`src/rtl/wb_regfile_pkg.sv`:
```
// Pipeline writeback definitions shared by MEM/WB, control, forwarding and the register file.
package wb_regfile_pkg;

  localparam int unsigned ADDR_W      = 5;
  localparam int unsigned WB_W        = 3;
  localparam int unsigned WB_REGWRITE = 0;
  localparam int unsigned WB_SEL_LSB  = 1;
  localparam int unsigned WB_SEL_MSB  = 2;

  typedef enum logic [1:0] {
    SEL_ALU  = 2'b00,
    SEL_MEM  = 2'b01,
    SEL_LINK = 2'b10,
    SEL_RSVD = 2'b11
  } wb_sel_e;

  // Bit layout matches WB_i: [2:1] select, [0] RegWrite.
  typedef struct packed {
    wb_sel_e sel;
    logic    regwrite;
  } wb_ctrl_t;

endpackage

```
`src/rtl/wb_mux.sv`:
```
// Writeback data select: ALU result, memory word or link value.
module wb_mux
  import wb_regfile_pkg::*;
#(
  parameter int unsigned DATA_W = 32
) (
  input  wb_sel_e           sel,
  input  logic [DATA_W-1:0] alu,
  input  logic [DATA_W-1:0] mem,
  input  logic [DATA_W-1:0] link,
  output logic [DATA_W-1:0] data_c
);

  // Reserved code falls back to the ALU result.
  always_comb begin
    data_c = alu;
    case (sel)
      SEL_MEM:  data_c = mem;
      SEL_LINK: data_c = link;
      default:  data_c = alu;
    endcase
  end

endmodule

```
`src/rtl/wb_regfile.sv`:
```
// Architectural register file with writeback select, write-through read bypass and commit counter.
module wb_regfile
  import wb_regfile_pkg::*;
#(
  parameter int unsigned REG_NUM = 32,
  parameter int unsigned DATA_W  = 32
) (
  input  logic                  clk_i,
  input  logic                  rst_i,
  input  logic [WB_W-1:0]       WB_i,
  input  logic [DATA_W-1:0]     DM_i,
  input  logic [DATA_W-1:0]     alu_ans_i,
  input  logic [ADDR_W-1:0]     WBreg_i,
  input  logic [DATA_W-1:0]     pc_add4_i,
  input  logic [ADDR_W-1:0]     RSaddr_i,
  input  logic [ADDR_W-1:0]     RTaddr_i,
  output logic [DATA_W-1:0]     RSdata_o,
  output logic [DATA_W-1:0]     RTdata_o,
  output logic [DATA_W-1:0]     wb_data_o,
  output logic                  wb_en_o,
  output logic [31:0]           commit_cnt_o
);

  wb_ctrl_t          ctrl;
  logic [DATA_W-1:0] wb_data;
  logic              wb_en;
  logic [DATA_W-1:0] regs [REG_NUM];
  logic [31:0]       commit_cnt;

  assign ctrl = wb_ctrl_t'(WB_i);

  wb_mux #(.DATA_W(DATA_W)) u_wb_mux (
    .sel    (ctrl.sel),
    .alu    (alu_ans_i),
    .mem    (DM_i),
    .link   (pc_add4_i),
    .data_c (wb_data)
  );

  assign wb_en     = ctrl.regwrite && (WBreg_i != ADDR_W'(0));
  assign wb_data_o = wb_data;
  assign wb_en_o   = wb_en;

  // Register array; entry 0 is never written so it stays zero.
  always_ff @(posedge clk_i or negedge rst_i) begin
    if (!rst_i) begin
      for (int i = 0; i < int'(REG_NUM); i++) begin
        regs[i] <= '0;
      end
    end else if (wb_en) begin
      regs[WBreg_i] <= wb_data;
    end
  end

  // Effective-write counter, wraps silently.
  always_ff @(posedge clk_i or negedge rst_i) begin
    if (!rst_i) begin
      commit_cnt <= '0;
    end else if (wb_en) begin
      commit_cnt <= commit_cnt + 32'd1;
    end
  end

  assign commit_cnt_o = commit_cnt;

  // Read ports: $0 first, then same-cycle bypass, then the array.
  always_comb begin
    RSdata_o = regs[RSaddr_i];
    if (RSaddr_i == ADDR_W'(0)) begin
      RSdata_o = '0;
    end else if (wb_en && (WBreg_i == RSaddr_i)) begin
      RSdata_o = wb_data;
    end
  end

  always_comb begin
    RTdata_o = regs[RTaddr_i];
    if (RTaddr_i == ADDR_W'(0)) begin
      RTdata_o = '0;
    end else if (wb_en && (WBreg_i == RTaddr_i)) begin
      RTdata_o = wb_data;
    end
  end

endmodule

```
`config.mk`:
```
export PLATFORM = asap7
export DESIGN_NAME = wb_regfile
export DESIGN_NICKNAME = d
export VERILOG_FILES = /design/src/rtl/wb_regfile_pkg.sv /design/src/rtl/wb_mux.sv /design/src/rtl/wb_regfile.sv
export SDC_FILE = /design/constraint.sdc
export NUM_CORES = 2
export LEC_CHECK = 0
export ABC_AREA = 1
export ABC_CLOCK_PERIOD_IN_PS = 300
export BUFFER_PORTS_ARGS = -buffer_cell BUFx2_ASAP7_75t_R
export CORE_MARGIN = 3
export CORE_UTILIZATION = 45
export CORNER = TC
export CTS_CLUSTER_DIAMETER = 15
export DETAILED_ROUTE_END_ITERATION = 6
export GPL_ROUTABILITY_DRIVEN = 1
export PLACE_DENSITY = 0.65
export SYNTH_ARGS = -nofsm -noshare
export SYNTH_HDL_FRONTEND = slang
export SYNTH_SLANG_ARGS = --single-unit
```
`constraint.sdc`:
```
# times in ps, capacitances in fF
create_clock -name clk_i -period 300 [get_ports clk_i]
set_clock_uncertainty 20 [all_clocks]
set_input_delay 45 -clock clk_i [delete_from_list [all_inputs] [get_ports clk_i]]
set_output_delay 45 -clock clk_i [all_outputs]
set_load 2 [all_outputs]
```
==> flow_summary.ini <==
[floorplanning]
start_util_pct = 45.4
die_height_um = 54.2
num_rows = 177
die_width_um = 54.2
ios = 245
dieArea_um2 = 2940
core-area_um2 = 2300

[clocking]
cts_buffers = 59
clkSinkCount = 1024
path_clk_slew_ps = 19
cts_tree = built
h-tree-depth = 2
ctsLongestPathBuffers = 3
root_buffer = BUFx16f
clock_latency_ps = 104

[worst_setup_path]
max_stage_delay_ps = 74
crit_path_max_fanout = 3
end_kind = primary output
critPathKind = reg -> out
ff2ff_setup_slack_ps = 6
crit_top_cell = AOI21x1
start_kind = flip-flop
crit_chain = NAND2x1 > OAI21x1 > NOR2x1 > AOI21x1 > AOI21x1 > NAND2x1 > AOI21x1 > BUFx3
regToRegEndpoint = commit_cnt_o[24]$_DFFE_PN0P_
crit_slowest_cell = DFFASRHQNx1
r2r_cells = 8
r2r_start = commit_cnt_o[0]$_DFFE_PN0P_
cp.required_ps = 235
arrival_ps = 339

[routing]
wl_per_cell_um = 3.50
drtPass1Iterations = 4
vias = 86200
postRouteAntennaNets = 0
wl_um = 35800
drtIter0Drc = 1869
route.detailed.drc = 0
via_per_inst = 8.45

[timing]
final_max_slew_viol_count = 0
min_period_over_period_pct = 135
worst_slack_ps = -104
slew_headroom_pct = 42.5
final.min_clock_period_ps = 404
final_hold_viol_count = 0
rsz0062_at_grt = yes
tns_ps = -6431
timing.fmax_mhz = 2480
worst_pin_slew_ps = 184
setup_viol_count_final = 94

[synthesis]
seq_area_frac_synth_pct = 37.1
syn_area_um2 = 1050
synth_compound_area_share_pct = 33.8
synth_cells = 7853
synth_warnings = 1
synth_most_common_cell = NOR2x1
synth-simple-area-share_pct = 21.7
ys_async_sr_fraction_pct = 100
ys_types = 35
synth_xor_area_share_pct = 0.476
synth_top_area_share_pct = 37.1
synth_common_cells = NOR2x1, AO21x1, DFFASRHQNx1
yosys_most_used_dff = DFFASRHQNx1
synth_comb_area_leader = compound AO/OA/AOI/OAI gates
post_synth_fa_ha_maj_area_fraction_pct = 0
synth_area_per_cell_um2 = 0.133
yosysTopAreaCell = DFFASRHQNx1
ys_seq_elements = 1024
synth_area_leaders = DFFASRHQNx1, NOR2x1, AO21x1, AOI21x1, OAI21x1

[worst_hold_path]
hold_path_end = regs[28]$_DFFE_PN0P_
hold_start = pc_add4_i[28]
hold-path-cell-count = 5
hold_class = in -> reg

[global_route]
grt.total_usage_pct = 14.1
grt_pass1_vias = 73700
grt_max_degree = 109
grt_first_pass_wirelength_um = 50300
grt.overflow.total = 0

[cells_and_area]
diodes = 0
register_area_um2 = 388
final_nets = 9833
final_area_um2 = 1250
multiInputGateArea_um2 = 586
area_delta_synth_final_pct = 19.7
drive_gt1_share_pct = 23.1
fill_cells = 11600

[placement]
place_ws_ps = -96.3
portBuffers = 244
dpl.hpwl_um = 25600
routabilityCongestion = 0.624
placed_area_um2 = 1180

[power_and_ir_drop]
ir_drop_v = 0.0101
p_leak_nw = 904
power.density_nw_per_um2 = 12400

[job]
drv_cap = 0

[outcome]
failed_checks = negative setup slack
status = complete, but fails checks
-- metal layers --
layer  track usage [%]  wire length [µm]  vias up  part of all wire, %
M1                   -                 -    29000                    -
M2                31.4             11200    48900                   31
M3                29.1             17600     7607                   49
M4                4.51              5630      618                   16
M5                3.26              1290       20                  3.6
M6               0.171                51        8                 0.14
M7              0.0261                11        -                0.031
-- metrics by stage --
step / power (mW) / util (%) / std cells / hold WS [ps]
after floorplan: 10.1 / - / 8876 / 3.84
after global placement: 11.2 / 51.3 / 9767 / 34.9
after detailed placement: 11.3 / 51.3 / 9767 / 34.7
after CTS: 15.4 / 54.1 / 10100 / 0.676
after global routing: 15.9 / 54.4 / 10200 / 7.91
final: 15.5 / 54.4 / 10200 / 14.9
-- report_power, final --
group	internal [mW]	switching [mW]
Sequential	5.05	1.09
Combinational	2.82	2.79
Clock	2.19	1.60
Total	10.1	5.48
-- sequential cells by signal (all words and copies together), names as in the netlist --
name          flops
commit_cnt_o     32
regs            992
-- worst max path at each step --
stage | start | slack [ps] | depth (start not counted) | endpoint
6_report | regs[889]$_DFFE_PN0P_ | -104 | 8 | RTdata_o[25]
5_1_grt | regs[633]$_DFFE_PN0P_ | -116 | 8 | RTdata_o[25]
4_1_cts | regs[634]$_DFFE_PN0P_ | -113 | 8 | RSdata_o[26]
3_5_place_dp | WB_i[1] | -96 | 10 | RTdata_o[16]
3_3_place_gp | RTaddr_i[0] | -93 | 12 | RTdata_o[6]
2_1_floorplan | WBreg_i[2] | -13 | 8 | RTdata_o[10]
-- layout by cell type (no fill, tap or decap), types with 22 or more instances in the layout --
| cell type | netlist | routed |
|---|---|---|
| NOR2x1 | 1452 | 1450 |
| AND3x1 | 88 | 87 |
| BUFx2 | 656 | 164 |
| DFFASRHQNx1 | 1024 | 1024 |
| OAI21x1 | 713 | 713 |
| NAND2x1 | 499 | 495 |
| AO21x1 | 1432 | 1400 |
| BUFx10 | 0 | 39 |
| BUFx24 | 0 | 69 |
| TIEHIx1 | 1 | 1024 |
| AOI211x1 | 248 | 248 |
| BUFx12f | 0 | 22 |
| NAND3x1 | 61 | 61 |
| AO21x2 | 0 | 32 |
| INVx2 | 2 | 29 |
| INVx1 | 241 | 204 |
| AOI21x1 | 741 | 741 |
| BUFx3 | 77 | 864 |
| OR2x2 | 36 | 36 |
| OA21x2 | 106 | 106 |
| NOR2x2 | 32 | 34 |
| NOR3x1 | 22 | 22 |
| AND2x2 | 268 | 267 |
| BUFx6f | 9 | 474 |
| XOR2x2 | 25 | 25 |
-- area by class of cell --
cell class	count	share of cell area [%]
well taps	443	1.03
inverters	247	0.960
clock buffers	80	2.30
tie cells	1024	3.58
clock inverters	28	0.238
multi-input cells	5792	46.8
repair buffers	1569	14.0
flip-flops and latches	1024	31.0
-- timing repair --
action	CTS	global route
gates resized for setup	312	50
setup endpoints to repair	128	100
cloned	6	1
pin swaps	300	106
setup buffers	236	80
hold buffers	25	0
endpoints found under the hold margin	763	0
-- logic make-up (layout without fill, tap and decap cells) --
group | count (synthesis) | count (layout)
xor+xnor | 31 | 31
compound gates | 3273 | 3273
simple gates | 2488 | 2488
flops | 1024 | 1024
buf+inv | 1036 | 1924
other cells | 1 | 1024
-- critical path, delay by kind of cell, from the launching register on --
| kind | cells | cell delay (ps) |
|---|---|---|
| AND/OR/NAND/NOR | 3 | 54 |
| flip-flops | 1 | 74 |
| AO/OA/AOI/OAI | 4 | 72 |
| buffers and inverters | 1 | 28 |
Power figures use the tool's default switching activity.
